--- config.mk ---
export PLATFORM = asap7
export DESIGN_NAME = wb_select_stage_flat
export DESIGN_NICKNAME = d
export VERILOG_FILES = /design/src/rtl/wb_select_if.sv /design/src/rtl/wb_select_stage.sv /design/src/flat_wrapper.sv
export SDC_FILE = /design/constraint.sdc
export NUM_CORES = 1
export LEC_CHECK = 0
export BUFFER_PORTS_ARGS = -buffer_cell BUFx2_ASAP7_75t_R
export CORE_AREA = 1 1 16.7 20
export CORNER = TC
export DETAILED_ROUTE_END_ITERATION = 8
export DIE_AREA = 0 0 17.7 21
export HOLD_SLACK_MARGIN = 3.0
export PLACE_DENSITY = 0.56
export SYNTH_ARGS = -nofsm -noshare
export SYNTH_HDL_FRONTEND = slang
export SYNTH_SLANG_ARGS = --single-unit
--- constraint.sdc ---
# times in ps, capacitances in fF
create_clock -name clk -period 330 [get_ports clk]
set_input_delay 16.5 -clock clk [delete_from_list [all_inputs] [get_ports clk]]
set_output_delay 16.5 -clock clk [all_outputs]
set_load 2 [all_outputs]
--- src/rtl/wb_select_if.sv ---
// Bundle of the writeback-select stage signals: upstream beat, downstream
// valid/ready handshake and the sticky error status/clear.
interface wb_select_if #(
  parameter int DATA_W  = 32,
  parameter int NUM_SRC = 4,
  parameter int SEL_W   = $clog2(NUM_SRC),
  parameter int RD_W    = 5
);
  logic                      in_valid;
  logic                      in_ready;
  logic [NUM_SRC*DATA_W-1:0] src_data;
  logic [SEL_W-1:0]          src_sel;
  logic [1:0]                load_size;
  logic                      load_uns;
  logic [1:0]                addr_lo;
  logic [RD_W-1:0]           rd_in;
  logic                      we_in;
  logic                      out_valid;
  logic                      out_ready;
  logic [DATA_W-1:0]         wb_data;
  logic [RD_W-1:0]           wb_rd;
  logic                      wb_we;
  logic                      err_sticky;
  logic                      err_clr;

  // Side that produces beats and consumes writebacks.
  modport master (
    output in_valid, src_data, src_sel, load_size, load_uns, addr_lo,
           rd_in, we_in, out_ready, err_clr,
    input  in_ready, out_valid, wb_data, wb_rd, wb_we, err_sticky
  );

  // The stage itself.
  modport slave (
    input  in_valid, src_data, src_sel, load_size, load_uns, addr_lo,
           rd_in, we_in, out_ready, err_clr,
    output in_ready, out_valid, wb_data, wb_rd, wb_we, err_sticky
  );
endinterface

--- src/rtl/wb_select_stage.sv ---
// Writeback-select stage: picks one of NUM_SRC result sources, formats load
// data from source 0, and presents the result through a two-entry skid buffer
// (MAIN drives the outputs, SKID holds one overflow beat).
module wb_select_stage #(
  parameter int DATA_W  = 32,
  parameter int NUM_SRC = 4,
  parameter int SEL_W   = $clog2(NUM_SRC),
  parameter int RD_W    = 5
) (
  input logic       clk,
  input logic       rst_n,
  wb_select_if.slave bus
);

  typedef enum logic [1:0] {EMPTY = 2'd0, ONE = 2'd1, TWO = 2'd2} state_t;

  state_t state_reg, state_next;

  logic [DATA_W-1:0] src_arr [NUM_SRC];
  logic [DATA_W-1:0] main_data_reg, skid_data_reg, fmt_data;
  logic [RD_W-1:0]   main_rd_reg, skid_rd_reg;
  logic              main_we_reg, skid_we_reg, fmt_we, fmt_err;
  logic              err_reg;
  logic              accept, emit;
  logic              main_from_in, main_from_skid, skid_from_in;
  logic [7:0]        byte_lane;
  logic [15:0]       half_lane;
  logic [31:0]       word_lane;
  logic              sel_ok;
  logic [DATA_W-1:0] sel_data;

  // Unpack the flat source bus into one word per source.
  generate
    for (genvar gi = 0; gi < NUM_SRC; gi++) begin : g_src
      assign src_arr[gi] = bus.src_data[gi*DATA_W +: DATA_W];
    end
  endgenerate

  assign byte_lane = src_arr[0][8*bus.addr_lo +: 8];
  assign half_lane = src_arr[0][16*bus.addr_lo[1] +: 16];
  assign word_lane = src_arr[0][31:0];

  // Select and format the incoming beat so both entries hold final values.
  always_comb begin
    sel_ok   = 1'b0;
    sel_data = '0;
    fmt_data = '0;
    fmt_err  = 1'b0;
    for (int k = 0; k < NUM_SRC; k++) begin
      if (bus.src_sel == SEL_W'(k)) begin
        sel_ok   = 1'b1;
        sel_data = src_arr[k];
      end
    end
    if (!sel_ok) begin
      fmt_err = 1'b1;
    end else if (bus.src_sel == '0) begin
      // The extra top bit is the extension bit; the signed cast replicates it.
      case (bus.load_size)
        2'b00: fmt_data = DATA_W'($signed({~bus.load_uns & byte_lane[7], byte_lane}));
        2'b01: begin
          fmt_data = DATA_W'($signed({~bus.load_uns & half_lane[15], half_lane}));
          fmt_err  = bus.addr_lo[0];
        end
        2'b10: fmt_data = DATA_W'($signed({~bus.load_uns & word_lane[31], word_lane}));
        default: begin
          fmt_data = DATA_W'($signed({~bus.load_uns & word_lane[31], word_lane}));
          fmt_err  = 1'b1;
        end
      endcase
    end else begin
      fmt_data = sel_data;
    end
    fmt_we = bus.we_in & ~fmt_err;
  end

  assign bus.in_ready  = (state_reg != TWO);
  assign bus.out_valid = (state_reg != EMPTY);
  assign accept        = bus.in_valid & bus.in_ready;
  assign emit          = bus.out_valid & bus.out_ready;

  // Next-state and entry-load decode for the two-entry buffer.
  always_comb begin
    state_next     = state_reg;
    main_from_in   = 1'b0;
    main_from_skid = 1'b0;
    skid_from_in   = 1'b0;
    case (state_reg)
      EMPTY: if (accept) begin
        main_from_in = 1'b1;
        state_next   = ONE;
      end
      ONE: begin
        if (accept && emit) begin
          main_from_in = 1'b1;
        end else if (accept) begin
          skid_from_in = 1'b1;
          state_next   = TWO;
        end else if (emit) begin
          state_next = EMPTY;
        end
      end
      TWO: if (emit) begin
        main_from_skid = 1'b1;
        state_next     = ONE;
      end
      default: state_next = EMPTY;
    endcase
  end

  // State register.
  always_ff @(posedge clk or negedge rst_n) begin
    if (!rst_n) state_reg <= EMPTY;
    else        state_reg <= state_next;
  end

  // MAIN and SKID entry registers.
  always_ff @(posedge clk or negedge rst_n) begin
    if (!rst_n) begin
      main_data_reg <= '0;
      main_rd_reg   <= '0;
      main_we_reg   <= 1'b0;
      skid_data_reg <= '0;
      skid_rd_reg   <= '0;
      skid_we_reg   <= 1'b0;
    end else begin
      if (main_from_in) begin
        main_data_reg <= fmt_data;
        main_rd_reg   <= bus.rd_in;
        main_we_reg   <= fmt_we;
      end else if (main_from_skid) begin
        main_data_reg <= skid_data_reg;
        main_rd_reg   <= skid_rd_reg;
        main_we_reg   <= skid_we_reg;
      end
      if (skid_from_in) begin
        skid_data_reg <= fmt_data;
        skid_rd_reg   <= bus.rd_in;
        skid_we_reg   <= fmt_we;
      end
    end
  end

  // Sticky error: an accepted bad beat wins over a concurrent clear.
  always_ff @(posedge clk or negedge rst_n) begin
    if (!rst_n)                 err_reg <= 1'b0;
    else if (accept && fmt_err) err_reg <= 1'b1;
    else if (bus.err_clr)       err_reg <= 1'b0;
  end

  assign bus.wb_data    = main_data_reg;
  assign bus.wb_rd      = main_rd_reg;
  assign bus.wb_we      = main_we_reg & (main_rd_reg != '0);
  assign bus.err_sticky = err_reg;

endmodule
--- src/flat_wrapper.sv ---
// flat-port wrapper written by rule: the top's interface ports become plain ports
module wb_select_stage_flat 
#(
  parameter int DATA_W  = 32,
  parameter int NUM_SRC = 4,
  parameter int SEL_W   = $clog2(NUM_SRC),
  parameter int RD_W    = 5
)
  (clk, rst_n, bus_in_valid, bus_src_data, bus_src_sel, bus_load_size, bus_load_uns, bus_addr_lo, bus_rd_in, bus_we_in, bus_out_ready, bus_err_clr, bus_in_ready, bus_out_valid, bus_wb_data, bus_wb_rd, bus_wb_we, bus_err_sticky);
  wb_select_if #(.DATA_W(DATA_W), .NUM_SRC(NUM_SRC), .SEL_W(SEL_W), .RD_W(RD_W)) bus_i ();
  input logic clk;
  input logic rst_n;
  input wire logic [$bits(bus_i.in_valid)-1:0] bus_in_valid;
  input wire logic [$bits(bus_i.src_data)-1:0] bus_src_data;
  input wire logic [$bits(bus_i.src_sel)-1:0] bus_src_sel;
  input wire logic [$bits(bus_i.load_size)-1:0] bus_load_size;
  input wire logic [$bits(bus_i.load_uns)-1:0] bus_load_uns;
  input wire logic [$bits(bus_i.addr_lo)-1:0] bus_addr_lo;
  input wire logic [$bits(bus_i.rd_in)-1:0] bus_rd_in;
  input wire logic [$bits(bus_i.we_in)-1:0] bus_we_in;
  input wire logic [$bits(bus_i.out_ready)-1:0] bus_out_ready;
  input wire logic [$bits(bus_i.err_clr)-1:0] bus_err_clr;
  output wire logic [$bits(bus_i.in_ready)-1:0] bus_in_ready;
  output wire logic [$bits(bus_i.out_valid)-1:0] bus_out_valid;
  output wire logic [$bits(bus_i.wb_data)-1:0] bus_wb_data;
  output wire logic [$bits(bus_i.wb_rd)-1:0] bus_wb_rd;
  output wire logic [$bits(bus_i.wb_we)-1:0] bus_wb_we;
  output wire logic [$bits(bus_i.err_sticky)-1:0] bus_err_sticky;
  assign bus_i.in_valid = bus_in_valid;
  assign bus_i.src_data = bus_src_data;
  assign bus_i.src_sel = bus_src_sel;
  assign bus_i.load_size = bus_load_size;
  assign bus_i.load_uns = bus_load_uns;
  assign bus_i.addr_lo = bus_addr_lo;
  assign bus_i.rd_in = bus_rd_in;
  assign bus_i.we_in = bus_we_in;
  assign bus_i.out_ready = bus_out_ready;
  assign bus_i.err_clr = bus_err_clr;
  assign bus_in_ready = bus_i.in_ready;
  assign bus_out_valid = bus_i.out_valid;
  assign bus_wb_data = bus_i.wb_data;
  assign bus_wb_rd = bus_i.wb_rd;
  assign bus_wb_we = bus_i.wb_we;
  assign bus_err_sticky = bus_i.err_sticky;
  wb_select_stage #(.DATA_W(DATA_W), .NUM_SRC(NUM_SRC), .SEL_W(SEL_W), .RD_W(RD_W)) u_core (.clk(clk), .rst_n(rst_n), .bus(bus_i));
endmodule
==> metrics.txt, run 1 <==
ratio of cells with drive above 1 in the final layout=0.424; gpl congestion=0.570; critical path launch point type=flop; Min-Delay Path Class=in2async; # Post-CTS Setup Buffers=0; M3 WL post-DR=1160 um; Nets=1117; I/O pin count=187; Filler cells=1572; P per Cell Area=10600 nW/um^2; number of global-route vias before repair=6944; CTS Sinks=79; Tot GR Track Use=0.0783; CP required=389 ps; GRT overflow=0; clk buf depth=2; outcome=finished clean; clk_skew=3.70 ps; drt first pass iters=4; final hold violations=0; Post-DP Area=106 um^2; n_diodes=0; XOR/XNOR Fraction of Synth Area=0; core area=296 um^2; H-tree levels=3; initial DRC count=179; Final period util=0.882; Final Instance Area=110 um^2; Area contributors post-synth=DFFASRHQNx1 35%, OA211x2 7.7%, NAND2x1 7.6%; Max FO, Critical Path=23; maximum VDD drop=3.45 mV; number of remaining DRC errors=0; Buffers on Ports=186; WL M4=230 um; CTS Buf Count=9; post-synth cell types=28; die area=372 um^2; headroom to the max-slew limit=0.600; Synth Area per Inst=0.124 um^2; sequential cell area=29.9 um^2; Synth Warn #=1; WP data arrival=350 ps; Clock Pin Slew Worst Setup and Hold Paths=25 ps; sequential share of the synthesized area=0.346; Final Slew Violations=0; area share of the leading cell type in the synthesized netlist=0.346; routed len/inst=2.17 um; Clock Latency Late Sink=64 ps; CTS tree=built; Hold WS=4.15 ps; Routed WL=2420 um; largest area contributor in the netlist=DFFASRHQNx1; Area Overhead vs Synth=26.5%; Adder-Cell Fraction of Synth Area=0; max cap viols=0; largest family of logic cells by synthesized area=compound AO/OA/AOI/OAI gates; DIE WIDTH=17.7 um; row count=70; Synth Instances=696; via/cell ratio=6.60; Syn Std Cell Area=86.6 um^2; die height=21 um; largest net degree at the start of global routing=59; critical path type=reg2reg; Post-CTS Resized=0; hpwl dp=1950 um; Setup violations, final=0; Seq cells post-synth=79; compound-cell area share of the yosys netlist=0.336; area fraction in and, or, nand and nor cells after synthesis=0.214; Tmin final=291 ps; first-pass GRT wire length=3680 um; root buf cell=BUFx4; area of the multi-input gates=47.7 um^2; Worst Tran Pin Value=128 ps; Max Fclk=3440 MHz; unrepaired setup endpoints after global routing=no; Initial Util=0.293; crit end category=flop; Post-DRT Antenna Nets=0; Vias=7354; routed length on M2=933 um; Leak Pwr=0.0736 uW; setup_tns=0 ps
## critical path: stages (launching register included)
cell and delay (ps):
DFFASRHQNx1 79, OR2x2 44, NAND2x1 21, BUFx3 40, OA211x2 52, AO21x1 23
AO21x1 22
## placed cells by master, fill, tap and decap left out, drive strengths merged
cell type	instances
AND2	75
AND3	14
AO21	52
AO22	19
AO221	28
AO32	2
AOI21	49
AOI221	9
BUF	248
DFFASRHQN	79
INV	115
NAND2	75
NOR2	10
NOR3	1
OA21	12
OA211	57
OA22	6
OAI21	10
OAI22	1
OR2	2
OR3	21
OR4	11
TIEHI	79
## synth_stat cells
cell and count:
INVx1 110, DFFASRHQNx1 79, NAND2x1 75, AND2x2 74, OA211x2 57, AO21x1 52, AOI21x1 49, BUFx2 34
AO221x1 28, OR3x1 21, AND3x1 14, BUFx3 12, OA21x2 12, AO22x1 11, OR4x1 11, NOR2x1 10
OAI21x1 10, AOI221x1 9, AO22x2 8, OA22x2 6, BUFx6f 3, INVx2 3, AO32x1 2, OR2x2 2
AND2x4 1, NOR3x1 1, OAI22x1 1, TIEHIx1 1
## through the flow
stage          utilization  setup slack [ps]  total power [uW]  instances
5_1_grt              0.370              31.0              1210       1115
4_1_cts              0.370              37.8              1170       1113
3_5_place_dp         0.357              41.2               984       1069
3_3_place_gp         0.357              46.4               981       1069
6_report             0.370              39.0              1160       1115
2_1_floorplan            -              60.3               845        774
## power breakdown
group          switching, uW  internal [uW]  leakage [uW]
Clock                   95.0           87.4       0.00211
Combinational            248            251        0.0573
Sequential              59.6            418        0.0142
Total                    403            756        0.0736
## metal layers
| layer | part of all wire | vias to the layer above | GRT usage |
|---|---|---|---|
| M3 | 0.48 | 433 | 0.160 |
| M2 | 0.38 | 3956 | 0.168 |
| M6 | 0 | 0 | 0 |
| M7 | 0 | - | 0 |
| M1 | - | 2862 | - |
| M4 | 0.095 | 103 | 0.0318 |
| M5 | 0.041 | 0 | 0.0220 |
## final timing paths
check,from,slack [ps],endpoint,depth (start not counted)
worst max-delay path,u_core.state_reg[0]$_DFFE_PN0P_,39,u_core.bus.wb_data[7]$_DFFE_PN0P_,6
worst min-delay path,rst_n,4,u_core.skid_rd_reg[4]$_DFFE_PN0P_,4
worst max register to register,u_core.state_reg[0]$_DFFE_PN0P_,39,u_core.bus.wb_data[7]$_DFFE_PN0P_,6
worst min register to register,u_core.bus.wb_rd[0]$_DFFE_PN0P_,56,u_core.bus.wb_rd[0]$_DFFE_PN0P_,1
max in group asynchronous,rst_n,279,u_core.skid_data_reg[8]$_DFFE_PN0P_,4
min in group clk,bus_rd_in[4],7,u_core.skid_rd_reg[4]$_DFFE_PN0P_,4
## final cells by class
class	count	area share
repair buffers	235	0.161
multi-input cells	454	0.435
inverters	113	0.0455
clock buffers	13	0.0141
well taps	140	0.0373
clock inverters	2	0.00146
tie cells	79	0.0315
flip-flops and latches	79	0.273
## repair_timing
item,4_1_cts,5_1_grt
hold buffers,29,2
hold endpoints to repair,50,2
endpoints found under the setup margin,0,0
## kinds of logic after synthesis
logic type             Yosys count
AOI/OAI and AO/OA              245
buffers and inverters          162
other                            1
and+or+nand+nor                209
DFF                             79
(Power assumes the default switching activity.)
==> inputs of run 2 (changes only) <==
BUFFER_PORTS_ARGS = -buffer_cell BUFx4_ASAP7_75t_R   (was -buffer_cell BUFx2_ASAP7_75t_R)
HOLD_SLACK_MARGIN = 10.0   (was 3.0)
==> metrics.txt, run 2 (synthesized netlist as in run 1, its figures left out) <==
outcome=finished clean; Post-DRT Antenna Nets=0; WL M4=239 um; most frequent cells in the layout=195 x BUFx4, 110 x INVx1, 79 x DFFASRHQNx1, 79 x TIEHIx1, 75 x NAND2x1; clk buf depth=2; Post-CTS Resized=0; drt first pass iters=4; headroom to the max-slew limit=0.393; clk_skew=4.24 ps; setup_tns=0 ps; commonest non-fill, non-tap cell in the layout=BUFx4; H-tree levels=3; maximum VDD drop=3.53 mV; number of remaining DRC errors=0; core area=296 um^2; Max FO, Critical Path=16; routed len/inst=2.23 um; largest net degree at the start of global routing=42; via/cell ratio=6.70; routed length on M2=963 um; I/O pin count=187; Initial Util=0.293; Min-Delay Path Class=in2reg; Nets=1119; number of global-route vias before repair=6845; Final Slew Violations=0; M3 WL post-DR=1160 um; initial DRC count=202; CTS tree=built; Tot GR Track Use=0.0808; die area=372 um^2; RR Startpoint=u_core.state_reg[0]$_DFFE_PN0P_; Tmin final=303 ps; Filler cells=1563; GRT overflow=0; reg2reg end=u_core.bus.wb_data[18]$_DFFE_PN0P_; CTS Sinks=79; crit end category=flop; hpwl dp=1980 um; P per Cell Area=10500 nW/um^2; Hold WS=13.3 ps; Final period util=0.917; first-pass GRT wire length=3770 um; reg2reg path depth=5; DIE WIDTH=17.7 um; critical path type=reg2reg; WP data arrival=358 ps; max cap viols=0; ratio of cells with drive above 1 in the final layout=0.425; Vias=7493; gpl congestion=0.560; R2R setup slack=27 ps; Routed WL=2490 um; Leak Pwr=0.0832 uW; die height=21 um; CTS Buf Count=9; Clock Latency Late Sink=65 ps; Max Fclk=3310 MHz; Area Overhead vs Synth=32.7%; root buf cell=BUFx4; row count=70; Clock Pin Slew Worst Setup and Hold Paths=25 ps; Setup violations, final=0; final hold violations=0; Buffers on Ports=186; Worst Setup SP=u_core.state_reg[0]$_DFFE_PN0P_; critical path launch point type=flop; Worst Tran Pin Value=194 ps; CP required=386 ps; unrepaired setup endpoints after global routing=no; Worst setup endpoint=u_core.bus.wb_data[18]$_DFFE_PN0P_; n_diodes=0
==> run 2: report_power, final <==
group	switching [uW]	leakage [uW]	internal [uW]	total [uW]
logic	249	0.0669	298	547
registers	60.8	0.0142	418	479
clock network	103	0.00207	80.3	184
==> run 2: per-stage QoR <==
stage	setup WS (ps)	instance area (um^2)	cells	total power, uW	utilization
after floorplan	60.3	90.0	774	845	-
after global placement	41.8	111	1067	1030	0.374
after detailed placement	34.3	111	1067	1030	0.374
after CTS	29.1	115	1114	1220	0.387
after global routing	16.4	115	1118	1260	0.388
final	27.5	115	1118	1210	0.388
==> run 2: per-layer routing <==
metal	GRT usage	part of all wire	vias to the layer above
M7	0	0	-
M6	0	0	0
M5	0.0280	0.051	0
M4	0.0317	0.096	117
M3	0.155	0.47	449
M2	0.182	0.39	4060
M1	-	-	2867
==> run 2: critical path, cell delays in order, from the launching register on <==
cell and delay [ps]:
DFFASRHQNx1 82, OR2x2 44, NAND2x1 38, AND2x2 59, BUFx3 42, AOI221x1 21
==> run 2: final cells by class <==
class                   count  area, um^2  share of cell area
multi-input cells         454        47.7               0.415
flip-flops and latches     79        29.9               0.261
clock buffers              12        1.37              0.0119
well taps                 140        4.08              0.0355
repair buffers            237        23.1               0.201
tie cells                  79        3.46              0.0301
clock inverters             4       0.335             0.00292
inverters                 113        4.99              0.0434
==> run 2: how the worst min path moves through the flow <==
stage / endpoint / cells after the start / from
2_1_floorplan: u_core.bus.err_sticky$_DFFE_PN0P_ / 0 / rst_n
6_report: u_core.skid_rd_reg[2]$_DFFE_PN0P_ / 4 / bus_rd_in[2]
5_1_grt: u_core.skid_rd_reg[2]$_DFFE_PN0P_ / 4 / bus_rd_in[2]
4_1_cts: u_core.skid_rd_reg[1]$_DFFE_PN0P_ / 4 / bus_rd_in[1]
3_3_place_gp: u_core.state_reg[1]$_DFFE_PN0P_ / 2 / bus_out_ready
3_5_place_dp: u_core.state_reg[1]$_DFFE_PN0P_ / 2 / bus_out_ready
==> run 2: timing repair <==
| item | 4_1_cts | 5_1_grt |
|---|---|---|
| setup buffers | 0 | 0 |
| endpoints found under the hold margin | 108 | 4 |
| hold buffers | 31 | 4 |
==> inputs of run 3 (changes only) <==
REMOVE_ABC_BUFFERS = 1   (was not set)
==> metrics.txt, run 3 (synthesized netlist as in run 1, its figures left out) <==
I/O pin count=187; Tmin final=296 ps; CTS Buf Count=9; GRT overflow=0; WL M4=261 um; core area=296 um^2; drt first pass iters=4; gpl congestion=0.550; Nets=1129; CP required=389 ps; outcome=finished clean; initial DRC count=203; Max FO, Critical Path=17; Post-DP Area=111 um^2; DP Cell Count=1071; routed length on M2=1020 um; M3 WL post-DR=1270 um; largest net degree at the start of global routing=54; DIE WIDTH=17.7 um; commonest non-fill, non-tap cell in the layout=BUFx4; crit end category=flop; Min-Delay Path Class=in2async; Max Fclk=3380 MHz; Filler cells=1591; WP data arrival=354 ps; Leak Pwr=0.0843 uW; Routed WL=2670 um; reg2reg end=u_core.bus.wb_data[18]$_DFFE_PN0P_; n_diodes=0; number of remaining DRC errors=0; Worst Tran Pin Value=184 ps; via/cell ratio=6.83; CTS Sinks=79; hpwl dp=2010 um; maximum VDD drop=3.37 mV; Buffers on Ports=186; critical path type=reg2reg; die area=372 um^2; number of global-route vias before repair=7312; Tot GR Track Use=0.0873; Post-CTS Resized=0; Final Slew Violations=0; Final Instance Area=116 um^2; row count=70; Hold WS=10.0 ps; Area Overhead vs Synth=33.9%; clk_skew=4.02 ps; headroom to the max-slew limit=0.424; area of the multi-input gates=47.7 um^2; critical path launch point type=flop; ratio of cells with drive above 1 in the final layout=0.431; H-tree levels=3; sequential cell area=29.9 um^2; max cap viols=0; final hold violations=0; Setup violations, final=0; setup_tns=0 ps; reg2reg path depth=5; die height=21 um; root buf cell=BUFx4; clk buf depth=2; Final period util=0.896; RR Startpoint=u_core.state_reg[0]$_DFFE_PN0P_; Clock Pin Slew Worst Setup and Hold Paths=27 ps; most frequent cells in the layout=195 x BUFx4, 110 x INVx1, 79 x DFFASRHQNx1, 79 x TIEHIx1, 75 x NAND2x1; CTS tree=built; Initial Util=0.293; Clock Latency Late Sink=66 ps; first-pass GRT wire length=4030 um; Vias=7707; P per Cell Area=10600 nW/um^2; Post-DRT Antenna Nets=0; unrepaired setup endpoints after global routing=no; R2R setup slack=34 ps; routed len/inst=2.36 um; non-filler cells, final=1128
[run 3: cell types whose count changed in the layout (fill, tap and decap cells not counted), sizes merged]
cell     delta
INV         +1
BUF         +8
CKINVDC     +1
[run 3: repair_timing]
item                                   4_1_cts  5_1_grt
hold buffers                                38        3
endpoints found under the hold margin      109        3
setup buffers                                0        0
[run 3: metal layers]
metal  vias to the layer above  part of all wire  global-route usage
M7                           -                 0                   0
M4                         104             0.098              0.0313
M2                        4227              0.38               0.194
M6                           0                 0                   0
M1                        2887                 -                   -
M3                         489              0.48               0.176
M5                           0             0.042              0.0249
[run 3: how the worst max path moves through the flow]
stage,endpoint,cells after the start,startpoint,slack (ps)
2_1_floorplan,u_core.skid_data_reg[7]$_DFFE_PN0P_,4,u_core.state_reg[1]$_DFFE_PN0P_,-53
3_3_place_gp,u_core.bus.wb_data[26]$_DFFE_PN0P_,5,u_core.state_reg[0]$_DFFE_PN0P_,41
3_5_place_dp,u_core.bus.wb_data[27]$_DFFE_PN0P_,7,bus_addr_lo[1],41
4_1_cts,u_core.bus.wb_data[20]$_DFFE_PN0P_,5,u_core.state_reg[0]$_DFFE_PN0P_,38
5_1_grt,u_core.bus.wb_data[18]$_DFFE_PN0P_,5,u_core.state_reg[0]$_DFFE_PN0P_,25
6_report,u_core.bus.wb_data[18]$_DFFE_PN0P_,5,u_core.state_reg[0]$_DFFE_PN0P_,34
[run 3: power by group]
part / leakage, uW / switching (uW) / total, uW / internal, uW
combinational: 0.0679 / 253 / 558 / 305
sequential: 0.0142 / 62.2 / 480 / 418
clock: 0.00217 / 116 / 190 / 73.7
total: 0.0843 / 432 / 1230 / 797
[run 3: through the flow]
stage               setup slack, ps   util  total power [uW]
finish                         34.3  0.392              1230
detailed placement             41.5  0.375              1040
floorplan                     -53.3      -               823
global placement               41.4  0.375              1040
CTS                            37.7  0.391              1230
global route                   24.6  0.392              1280
[run 3: layout make-up]
type,instances,area share
Timing Repair Buffer,247,0.206
Sequential cell,79,0.258
Tie cell,79,0.0298
Tap cell,140,0.0352
Clock buffer,10,0.00968
Inverter,113,0.0430
Clock inverter,6,0.00729
Multi-Input combinational cell,454,0.411
[run 3: critical path, stage by stage (launching register included)]
cell and delay (ps):
DFFASRHQNx1 83, OR2x2 46, NAND2x1 31, AND2x2 60
BUFx3 42, AOI221x1 20
